## src/rtl/stdcore_pkg.sv

```systemverilog
// Shared stdcore definitions: elaboration-time helpers used across the stdcore blocks.
package stdcore_pkg;

  function automatic int clog2(input int v);
    int r;
    r = 0;
    while ((1 << r) < v) r++;
    return r;
  endfunction

endpackage

```

## src/rtl/stdcore_lanesel.sv

```systemverilog
// Combinational lane selector: picks lane sel out of an N-lane packed word.
module stdcore_lanesel
  import stdcore_pkg::*;
#(
  parameter int DW = 8,
  parameter int N  = 4,
  localparam int CW = clog2((N < 2) ? 2 : N)
) (
  input  logic [DW*N-1:0] word,
  input  logic [CW-1:0]   sel,
  output logic [DW-1:0]   lane
);

  always_comb begin
    lane = '0;
    for (int unsigned k = 0; k < N; k++) begin
      if (sel == CW'(k)) lane = word[k*DW +: DW];
    end
  end

endmodule

```

## src/rtl/stdcore_unpack.sv

```systemverilog
// Stream width down-converter: accepts one N-lane word, emits it lane by lane
// (lane 0 first) with a last-lane flag; supports partial words via p_cnt.
module stdcore_unpack
  import stdcore_pkg::*;
#(
  parameter int DW = 8,
  parameter int N  = 4,
  localparam int CW = clog2((N < 2) ? 2 : N)
) (
  input  logic            clk,
  input  logic            arst,
  input  logic [DW*N-1:0] p,
  input  logic [CW-1:0]   p_cnt,
  input  logic            p_val,
  output logic            p_rdy,
  output logic [DW-1:0]   c,
  output logic            c_last,
  output logic            c_val,
  input  logic            c_rdy
);

  if (N < 1 || DW < 1) begin : g_param_err
    $error("stdcore_unpack: N and DW must both be >= 1");
  end

  typedef enum logic {EMPTY, BUSY} state_t;

  state_t          state_q, state_d;
  logic [DW*N-1:0] word_q, word_d;
  logic [CW-1:0]   last_q, last_d;
  logic [CW-1:0]   idx_q, idx_d;
  logic [CW-1:0]   cnt_clamp;
  logic            full, at_last, accept, xfer;

  assign full      = (state_q == BUSY);
  assign at_last   = (idx_q == last_q);
  assign cnt_clamp = (p_cnt > CW'(N - 1)) ? CW'(N - 1) : p_cnt;

  // p_rdy depends only on registers and c_rdy, never on p_val.
  assign p_rdy  = !full || (c_rdy && at_last);
  assign accept = p_val && p_rdy;
  assign xfer   = full && c_rdy;

  assign c_val  = full;
  assign c_last = full && at_last;

  stdcore_lanesel #(.DW(DW), .N(N)) u_lanesel (
    .word (word_q),
    .sel  (idx_q),
    .lane (c)
  );

  // A load in the same cycle as the final lane transfer wins, giving a gapless handoff.
  always_comb begin
    state_d = state_q;
    word_d  = word_q;
    last_d  = last_q;
    idx_d   = idx_q;
    if (accept) begin
      state_d = BUSY;
      word_d  = p;
      last_d  = cnt_clamp;
      idx_d   = '0;
    end else if (xfer) begin
      if (at_last) begin
        state_d = EMPTY;
        idx_d   = '0;
      end else begin
        idx_d   = idx_q + CW'(1);
      end
    end
  end

  always_ff @(posedge clk or posedge arst) begin
    if (arst) begin
      state_q <= EMPTY;
      word_q  <= '0;
      last_q  <= '0;
      idx_q   <= '0;
    end else begin
      state_q <= state_d;
      word_q  <= word_d;
      last_q  <= last_d;
      idx_q   <= idx_d;
    end
  end

endmodule

```

## config.mk

```make
export PLATFORM = ihp-sg13g2
export DESIGN_NAME = stdcore_unpack
export DESIGN_NICKNAME = d
export VERILOG_FILES = /design/src/rtl/stdcore_pkg.sv /design/src/rtl/stdcore_lanesel.sv /design/src/rtl/stdcore_unpack.sv
export SDC_FILE = /design/constraint.sdc
export NUM_CORES = 1
export LEC_CHECK = 0
export BUFFER_PORTS_ARGS = -buffer_cell sg13g2_buf_2
export CAP_MARGIN = 20
export CORE_UTILIZATION = 53
export DETAILED_ROUTE_END_ITERATION = 7
export PLACE_DENSITY = 0.8
export SKIP_CTS_REPAIR_TIMING = 1
export SLEW_MARGIN = 20
export SYNTH_ARGS = -nofsm -noshare
export SYNTH_HDL_FRONTEND = slang
export SYNTH_HIERARCHICAL = 1
export SYNTH_SLANG_ARGS = --single-unit
```

## constraint.sdc

```tcl
create_clock -name clk -period 1.7 [get_ports clk]
set_clock_uncertainty 0.2 [all_clocks]
set_input_delay 0.34 -clock clk [delete_from_list [all_inputs] [get_ports clk]]
set_output_delay 0.34 -clock clk [all_outputs]
set_load 0.05 [all_outputs]
```

==> results of run 1 <==
==> metal layers <==
| layer | GRT usage, % | vias to the layer above | wire, µm |
|---|---|---|---|
| Metal2 | 15.2 | 528 | 2980 |
| Metal5 | 0 | - | 0 |
| Metal1 | - | 609 | - |
| Metal3 | 10.3 | 6 | 2390 |
| Metal4 | 0 | 0 | 7 |
==> cells in the final DEF, fill, tap and decap left out, types with 2 or more instances in the layout <==
master / count
buf_2: 49
dfrbpq_1: 37
mux2_1: 30
buf_4: 11
buf_1: 10
nand2_1: 8
mux4_1: 8
inv_1: 7
nand3_1: 6
nand2b_1: 3
xor2_1: 2
nor2b_1: 2
nor2_1: 2
o21ai_1: 2
or2_2: 2
mux2_2: 2
==> path summary, 6_finish.rpt <==
kind                       cells past startpoint  slack [ns]                endpoint                    from
max reg2reg                                    5        0.17  word_q[21]$_DFFE_PP0P_   last_q[1]$_DFFE_PP0P_
min in group asynchronous                      2        0.21   word_q[2]$_DFFE_PP0P_                    arst
max                                            4        0.09                    c[0]    idx_q[1]$_DFFE_PP0P_
max in group asynchronous                      3        0.80  word_q[10]$_DFFE_PP0P_                    arst
min reg2reg                                    1        0.12  word_q[31]$_DFFE_PP0P_  word_q[31]$_DFFE_PP0P_
min                                            2        0.11  word_q[11]$_DFFE_PP0P_                   p[11]
==> through the flow <==
stage	power [µW]	hold WS (ns)	cells	setup WS, ns	area (µm²)
floorplan	3280	0.0987	121	0.185	3220
global placement	3530	0.108	178	0.218	3610
detailed placement	3580	0.109	178	0.172	3610
CTS	3970	0.102	190	0.000484	3760
global route	4130	0.0943	190	0.0129	3770
finish	3950	0.111	190	0.0876	3770
==> sequential cells by signal, summed over array words and instances, names as in the netlist <==
| register | count |
|---|---|
| last_q | 2 |
| c_val | 1 |
| idx_q | 2 |
| word_q | 32 |
==> power by group <==
group	switching, µW	internal [µW]
logic	807	805
clock network	190	199
registers	165	1790
==> cell families after synthesis <==
kind of cell / count (synthesis) / synth area share (%)
buf+inv: 9 / 5.70
mux: 40 / 27.7
compound gates: 4 / 1.18
xor+xnor: 2 / 0.903
flops: 37 / 56.4
simple gates: 29 / 8.18
==> cell type report <==
type / count / area (µm²)
clock inverters: 3 / 16.3
flip-flops and latches: 37 / 1810
multi-input cells: 75 / 1220
fillers: 283 / 2070
repair buffers: 62 / 570
inverters: 4 / 21.8
clock buffers: 9 / 131
==> reports/results.ini, run 1 <==
[cells_and_area]
drive_above_1_share_pct = 35.3
final_util_pct = 64.5
antenna-diode-count = 0
layout.nets = 227
areaGrowthSynthToFinish_pct = 17.3

[grt]
grt.total_usage_pct = 6.25
grt_max_degree = 9
antenna_found_initial = 0
grt_pass1_wl_um = 8560
grt_overflow = 0
grt_pass1_vias = 1329

[clock_tree]
cts_root_buf = buf_4
path_clk_slew_ns = 0.04
cts_tree = done
clk_path_buf_depth = 2
cts_buffers = 9
clock-sinks = 37
insertion_delay_ns = 0.22
htree_levels = 3

[critical_path]
cpMostUsedCell = buf_4
start_kind = flip-flop
endpoint_kind = output pin
crit_slowest_cell = mux4_1
critical_path_required_ns = 1.16
crit_fanout = 6
path_buf_inv = 3
crit_chain = buf_4 > buf_4 > mux4_1 > buf_2
arrival_ns = 1.07
cp_slowest_stage_delay_ns = 0.23
critical_path_class = flip-flop to output pin
crit_family = buffers and inverters

[routing]
via_per_inst = 6.02
drc = 0
drtIter0Drc = 78
via_count = 1143
wirelength_um = 5380
drtAntennaViolNets = 0
post_drt_wl_per_cell_um = 28.3
drtPass1Iterations = 4

[synthesis]
post-synth-top-count-cell = dfrbpq_1
yosysWarnings = 4
synth_area_um2 = 3220
yosys.area.top_type_share_pct = 56.4
ys_seq_area_share_pct = 56.4
ys_seq_elements = 37
synth_fp_nets = 159
yosysTopAreaCell = dfrbpq_1
synthTopCellsByArea = dfrbpq_1, mux2_1, mux4_1
synth.distinct_cells = 23
avgSynthCellArea_um2 = 26.6
synth_ff_type = dfrbpq_1
ys_top_cells_by_count = dfrbpq_1, mux2_1, mux4_1, nand2_1, nand3_1
netlist_instances = 121

[sta]
drv_fanout = 0
fin_crit_sh_pct = 94.8
slew_headroom_pct = 90.4
rsz0062_at_grt = false
worst_slew_pin_slew_ns = 0.241
drv_slew = 0
clock.fmax_mhz = 620
period_needed_ns = 1.61
hold_violations = 0
finalSetupTns_ns = 0
setup_violations = 0

[placed_design]
place_congestion = 0.527
port_buffers = 48
hpwl_um = 4340

[floorplan]
start_util_pct = 55.0
core-area_um2 = 5840
die_y_um = 113
num_rows = 20
tapCellCount = 0
ios = 49
die-area_um2 = 12700
die_x_um = 113

[worst_hold_path]
min_path_type = input pin to flip-flop

[status]
status = complete, no violations

[pwr]
ir_worst_vdd_mv = 8.23
p_leak_uw = 0.156
power_density_nw_per_um2 = 1050

[job]
maxCapViolCount = 0

(Power assumes the default switching activity.)
==> run 2, diff against run 1 <==
--- a/config.mk
+++ b/config.mk
@@ -5,9 +5,10 @@
 export SDC_FILE = /design/constraint.sdc
 export NUM_CORES = 1
 export LEC_CHECK = 0
+export ABC_AREA = 1
 export BUFFER_PORTS_ARGS = -buffer_cell sg13g2_buf_2
 export CAP_MARGIN = 20
-export CORE_UTILIZATION = 53
+export CORE_UTILIZATION = 54
 export DETAILED_ROUTE_END_ITERATION = 7
 export PLACE_DENSITY = 0.8
 export SKIP_CTS_REPAIR_TIMING = 1
==> run 2 against run 1 <==
Net effect: critical path depth is 3 higher; cell count is 67% higher; synthesized area is 12% higher; sequential power hardly changed; non-clock buffer count is 15 higher; clock power is 3% higher; combinational power is 6% lower; register-to-register slack better by 0.11 ns; global-route usage is 0.91 points higher; critical endpoint is now c[1]; largest power group unchanged.
==> reports/results.ini, run 2 <==
[critical_path]
critical_path_class = flip-flop to output pin
path_buf_inv = 3  ; unchanged
cp_slowest_stage_delay_ns = 0.22  ; about the same
arrival_ns = 1.06  ; about the same
crit_fanout = 8  ; +2
worstReg2RegEnd = word_q[17]$_DFFE_PP0P_
start_kind = flip-flop
crit_chain = buf_2 > inv_1 > nand2_2 > nor2b_1 > nor2_1 > nand2_1 > buf_2
rrSetupSlack_ns = 0.28  ; +0.11 ns
worstReg2RegStart = idx_q[0]$_DFFE_PP0P_
endpoint_kind = output pin
critical_path_required_ns = 1.16  ; about the same
cp_num_cells = 7  ; +3
crit_slowest_cell = dfrbpq_2
r2r_cells = 7  ; +2
crit_family = buffers and inverters
cpMostUsedCell = buf_2

[pwr]
p_leak_uw = 0.163  ; +4.6%
power_frac_seq_pct = 50.2  ; +0.8 points
switchingPower_uw = 1310  ; +13%
combinationalPowerShare_pct = 39.4  ; -1.4 points
pwr-share-clk_pct = 10.4  ; +0.5 points
ir_worst_vdd_mv = 11.0  ; +33%
power_density_nw_per_um2 = 924  ; -12%
p_int_uw = 2560  ; -8.4%
p_sw_share_pct = 33.8  ; +4.4 points

[synthesis]
avgSynthCellArea_um2 = 14.9  ; -44%
ys_seq_area_share_pct = 50.3  ; -6.1 points
ys_seq_elements = 37  ; unchanged
synth_area_um2 = 3610  ; +12%
yosysWarnings = 4  ; unchanged
post-synth-top-count-cell = nand2_1
yosys.area.top_type_share_pct = 50.3  ; -6.1 points
netlist_instances = 242  ; +100%
ys_top_cells_by_count = nand2_1, dfrbpq_1, nand3_1
synth_ff_type = dfrbpq_1
synth.distinct_cells = 16  ; -30%
synthTopCellsByArea = dfrbpq_1, nand2_1, nand3_1
yosysTopAreaCell = dfrbpq_1
synth_fp_nets = 280  ; +76%

[floorplan]
die_x_um = 117  ; +3.4%
die_y_um = 117  ; +3.4%
start_util_pct = 56.0  ; +0.96 points
num_rows = 21  ; +5.0%
die-area_um2 = 13600  ; +6.9%
ios = 49  ; unchanged
tapCellCount = 0  ; unchanged
core-area_um2 = 6440  ; +10%

[placed_design]
place_congestion = 0.523  ; -0.74%
place_ws_ns = 0.192  ; +0.0201 ns
hpwl_um = 5490  ; +27%
port_buffers = 48  ; unchanged
dp_cells = 302  ; +70%

[clock_tree]
clk_path_buf_depth = 2  ; unchanged
clock-sinks = 37  ; unchanged
htree_levels = 3  ; unchanged
path_clk_slew_ns = 0.04  ; about the same
insertion_delay_ns = 0.22  ; about the same
cts_root_buf = buf_4
cts_buffers = 9  ; unchanged
cts_tree = done

[worst_hold_path]
min_path_type = input pin to flip-flop
min-delay-start = p[29]
whs_endpoint = word_q[29]$_DFFE_PP0P_
whs_path_depth = 3  ; +1

[cells_and_area]
drive_above_1_share_pct = 22.4  ; -13 points
final_cells = 317  ; +67%
layout_commonest_cell = nand2_1
largestRegisters = word_q: 32 flops, idx_q: 2 flops, last_q: 2 flops
regMostFlops = word_q
largest_register_ffs = 32  ; unchanged
layout.nets = 354  ; +56%
antenna-diode-count = 0  ; unchanged
areaGrowthSynthToFinish_pct = 16.1
final_cell_mix = nand2_1, buf_2, nand3_1

[sta]
drv_slew = 0  ; unchanged
period_needed_ns = 1.60  ; -0.0155 ns
fin_crit_sh_pct = 93.9  ; -0.91 points
clock.fmax_mhz = 626  ; +0.97%
slew_headroom_pct = 91.0  ; +0.58 points
rsz0062_at_grt = false
final.setup.worst_slack_ns = 0.103  ; +0.0155 ns
drv_fanout = 0  ; unchanged
hold_violations = 0  ; unchanged
setup_violations = 0  ; unchanged
worst_slew_pin_slew_ns = 0.227  ; -0.0145 ns

[routing]
drtIter0Drc = 52  ; -33%
wl_metal2_um = 3780  ; +27%
drtAntennaViolNets = 0  ; unchanged
drtPass1Iterations = 4  ; unchanged
metal3_length_um = 3020  ; +26%
via_per_inst = 5.34  ; -11%
wirelength_um = 6870  ; +28%
post_drt_wl_per_cell_um = 21.7  ; -23%
drc = 0  ; unchanged
wl_metal4_um = 73  ; +940%
via_count = 1693  ; +48%

[grt]
use_metal3_pct = 11.4  ; +1.1 points
busiest_layer = Metal2
grt_overflow = 0  ; unchanged
grt_pass1_vias = 1819  ; +37%
grtUsagemetal2_pct = 18.1  ; +2.9 points
grt_pass1_wl_um = 11100  ; +29%
grt_max_degree = 9  ; unchanged
use_metal4_pct = 0  ; unchanged
antenna_found_initial = 0  ; unchanged
grt.total_usage_pct = 7.16  ; +0.91 points

[job]
maxCapViolCount = 0  ; unchanged

[status]
status = complete, no violations

[run 2: how the worst max path moves through the flow]
stage                                        end                  from
after CTS                                   c[1]  idx_q[1]$_DFFE_PP0P_
after floorplan                c_val$_DFFE_PP0P_                  arst
after global routing                        c[1]  idx_q[0]$_DFFE_PP0P_
after global placement    word_q[17]$_DFFE_PP0P_                 c_rdy
after detailed placement                    c[1]  idx_q[1]$_DFFE_PP0P_
final                                       c[1]  idx_q[1]$_DFFE_PP0P_
[run 2: layer usage]
metal   vias up  share of wire [%]
Metal5        -                  0
Metal4        0                1.1
Metal3       18                 44
Metal2      739                 55
Metal1      936                  -
[run 2: final cells by class]
class	count	area [µm²]
Clock buffer	9	131
Clock inverter	3	16.3
Fill cell	343	2260
Inverter	13	70.8
Multi-Input combinational cell	178	1460
Sequential cell	37	1820
Timing Repair Buffer	77	688
[run 2: logic make-up after synthesis]
family,synth area share [%]
AND/OR/NAND/NOR,38.2
flip-flops,50.3
buffers and inverters,9.16
XOR/XNOR,1.61
AO/OA/AOI/OAI,0.755
[run 2: power groups by stage]
| stage | Sequential, µW | Combinational, µW | Clock [µW] |
|---|---|---|---|
| 3_3_place_gp | 1940 | 1470 | 0 |
| 6_report | 1940 | 1520 | 400 |
| 3_5_place_dp | 1950 | 1510 | 0 |
| 4_1_cts | 1940 | 1520 | 403 |
| 5_1_grt | 1970 | 1670 | 437 |
| 2_1_floorplan | 1910 | 1250 | 0 |
[run 2: per-stage QoR]
stage	utilization, %	power, µW	instance area (µm²)	hold WS [ns]	setup TNS (ns)
floorplan	-	3160	3610	0.0631	0
global placement	62.2	3410	4000	0.0735	0
detailed placement	62.2	3460	4000	0.0758	0
CTS	64.4	3860	4150	0.0835	-0.131
global route	65.0	4080	4180	0.0741	0
finish	65.0	3870	4180	0.0857	0
[run 2: worst min-delay path, delay by kind of cell]
kind                   cells  cell delay, ns
AND/OR/NAND/NOR            2            0.08
buffers and inverters      1            0.06
==> run 3, diff against run 2 <==
--- a/config.mk
+++ b/config.mk
@@ -7,10 +7,10 @@
 export LEC_CHECK = 0
 export ABC_AREA = 1
 export BUFFER_PORTS_ARGS = -buffer_cell sg13g2_buf_2
-export CAP_MARGIN = 20
 export CORE_UTILIZATION = 54
 export DETAILED_ROUTE_END_ITERATION = 7
 export PLACE_DENSITY = 0.8
+export SETUP_SLACK_MARGIN = 0.15
 export SKIP_CTS_REPAIR_TIMING = 1
 export SLEW_MARGIN = 20
 export SYNTH_ARGS = -nofsm -noshare
==> run 3 against run 2 <==
Net effect: first-iteration DRC count is 38% higher; routed wire length increased by 5.5%; hold slack better by 0.00052 ns; flip-flop and latch count did not move; clock-buffer cell count stayed put; die area is the same; register-to-register slack got worse by 0.04 ns; clock power is essentially flat; cell count up 4.1%; core utilization up 5.2 points.
==> reports/results.ini, run 3 (synthesis gave the netlist of run 2 again) <==
[status]
status = complete, no violations

[grt]
grt_pass1_wl_um = 11100  ; unchanged
grt.total_usage_pct = 7.16  ; unchanged
grt_pass1_vias = 1819  ; unchanged
antenna_found_initial = 0  ; unchanged
grt_max_degree = 9  ; unchanged
grt_overflow = 0  ; unchanged

[critical_path]
critical_path_required_ns = 1.16  ; about the same
startpoint = idx_q[1]$_DFFE_PP0P_
worstReg2RegEnd = word_q[17]$_DFFE_PP0P_
endpoint_kind = output pin
start_kind = flip-flop
critical_path_class = flip-flop to output pin
rrSetupSlack_ns = 0.24  ; -0.04 ns
r2r_cells = 9  ; +2
arrival_ns = 0.97  ; -0.09 ns
crit_fanout = 5  ; -3
worstReg2RegStart = idx_q[0]$_DFFE_PP0P_

[clock_tree]
cts_root_buf = buf_4
clk_path_buf_depth = 2  ; unchanged
htree_levels = 3  ; unchanged
cts_tree = done
insertion_delay_ns = 0.22  ; about the same
path_clk_slew_ns = 0.04  ; about the same
clock-sinks = 37  ; unchanged
cts_buffers = 9  ; unchanged

[placed_design]
place_congestion = 0.523  ; unchanged
port_buffers = 48  ; unchanged
hpwl_um = 5490  ; unchanged
dp_cells = 302  ; unchanged

[cells_and_area]
layout_commonest_cell = nand2_1
largestRegisters = word_q: 32 flops, idx_q: 2 flops, last_q: 2 flops
layout.nets = 367  ; +3.7%
final_cells = 330  ; +4.1%
final_cell_mix = nand2_1, buf_2, nand3_1
antenna-diode-count = 0  ; unchanged
fillCellCount = 300  ; -13%
regMostFlops = word_q
largest_register_ffs = 32  ; unchanged
drive_above_1_share_pct = 29.1  ; +6.7 points
final_util_pct = 70.1  ; +5.2 points
areaGrowthSynthToFinish_pct = 25.3

[routing]
drtAntennaViolNets = 0  ; unchanged
via_count = 1794  ; +6.0%
drc = 0  ; unchanged
post_drt_wl_per_cell_um = 22.0  ; +1.4%
via_per_inst = 5.44  ; +1.8%
drtIter0Drc = 72  ; +38%
wirelength_um = 7250  ; +5.5%
drtPass1Iterations = 5  ; +1

[floorplan]
core-area_um2 = 6440  ; unchanged
die_y_um = 117  ; unchanged
die-area_um2 = 13600  ; unchanged
num_rows = 21  ; unchanged
tapCellCount = 0  ; unchanged
ios = 49  ; unchanged
die_x_um = 117  ; unchanged
start_util_pct = 56.0  ; unchanged

[job]
maxCapViolCount = 0  ; unchanged

[pwr]
p_sw_share_pct = 33.1  ; -0.75 points
power_density_nw_per_um2 = 948  ; +2.6%
ir_worst_vdd_mv = 13.3  ; +21%
switchingPower_uw = 1420  ; +8.3%
p_leak_uw = 0.154  ; -5.4%
power_frac_seq_pct = 45.3  ; -4.9 points
pwr-share-clk_pct = 9.3  ; -1.1 points
combinationalPowerShare_pct = 45.4  ; +6.0 points
fin_total_pwr_uw = 4280  ; +11%
p_int_uw = 2860  ; +12%

[sta]
drv_fanout = 0  ; unchanged
drv_slew = 0  ; unchanged
finalSetupTns_ns = 0  ; unchanged
slew_headroom_pct = 91.4  ; +0.45 points
worst_slew_pin_slew_ns = 0.216  ; -0.0112 ns
rsz0062_at_grt = true
clock.fmax_mhz = 660  ; +5.5%
period_needed_ns = 1.51  ; -0.0828 ns
setup_violations = 0  ; unchanged
fin_crit_sh_pct = 89.1  ; -4.9 points
hold_violations = 0  ; unchanged

[worst_hold_path]
whs_endpoint = word_q[29]$_DFFE_PP0P_
min_path_type = input pin to flip-flop
whs_path_depth = 3  ; unchanged
min-delay-start = p[29]

==> run 3: how the worst max path moves through the flow <==
stage                                   to  cells after the start
global route                          c[3]                      7
CTS                                   c[1]                      6
detailed placement                    c[1]                      6
finish                                c[5]                      7
global placement    word_q[17]$_DFFE_PP0P_                      7
floorplan                c_val$_DFFE_PP0P_                      1
==> run 3: per-stage QoR <==
step / hold slack (ns) / worst slack [ns] / area [µm²]
detailed placement: 0.0758 / 0.192 / 4000
global placement: 0.0735 / 0.271 / 4000
finish: 0.0862 / 0.186 / 4520
global route: 0.0709 / 0.118 / 4520
CTS: 0.0835 / -0.0596 / 4150
floorplan: 0.0631 / 0.309 / 3610
==> run 3: routing by layer <==
layer	wire length (µm)	part of all wire, %	track usage [%]
Metal5	0	0	0
Metal4	165	2.3	0
Metal2	4060	56	18.1
Metal3	3030	42	11.4
==> run 3: power groups by stage <==
stage               combinational [µW]  clock, µW  sequential [µW]
floorplan                         1250          0             1910
global placement                  1470          0             1940
detailed placement                1510          0             1950
CTS                               1520        403             1940
global route                      2100        435             1970
finish                            1940        398             1940
==> run 3: critical path, cell delays in order (launching register included) <==
cell and delay [ns]:
dfrbpq_2 0.21, buf_8 0.09, nand2_2 0.06, buf_1 0.09
nor2b_1 0.04, nor2_1 0.10, nand2_2 0.08, buf_8 0.10
==> run 3: cell type report <==
cell class	count	area [µm²]	share of cell area [%]
timing repair buffer	90	936	20.7
clock buffer	9	131	2.89
inverter	13	78.0	1.73
sequential	37	1820	40.2
multi-input combinational	178	1540	34.1
clock inverter	3	16.3	0.362
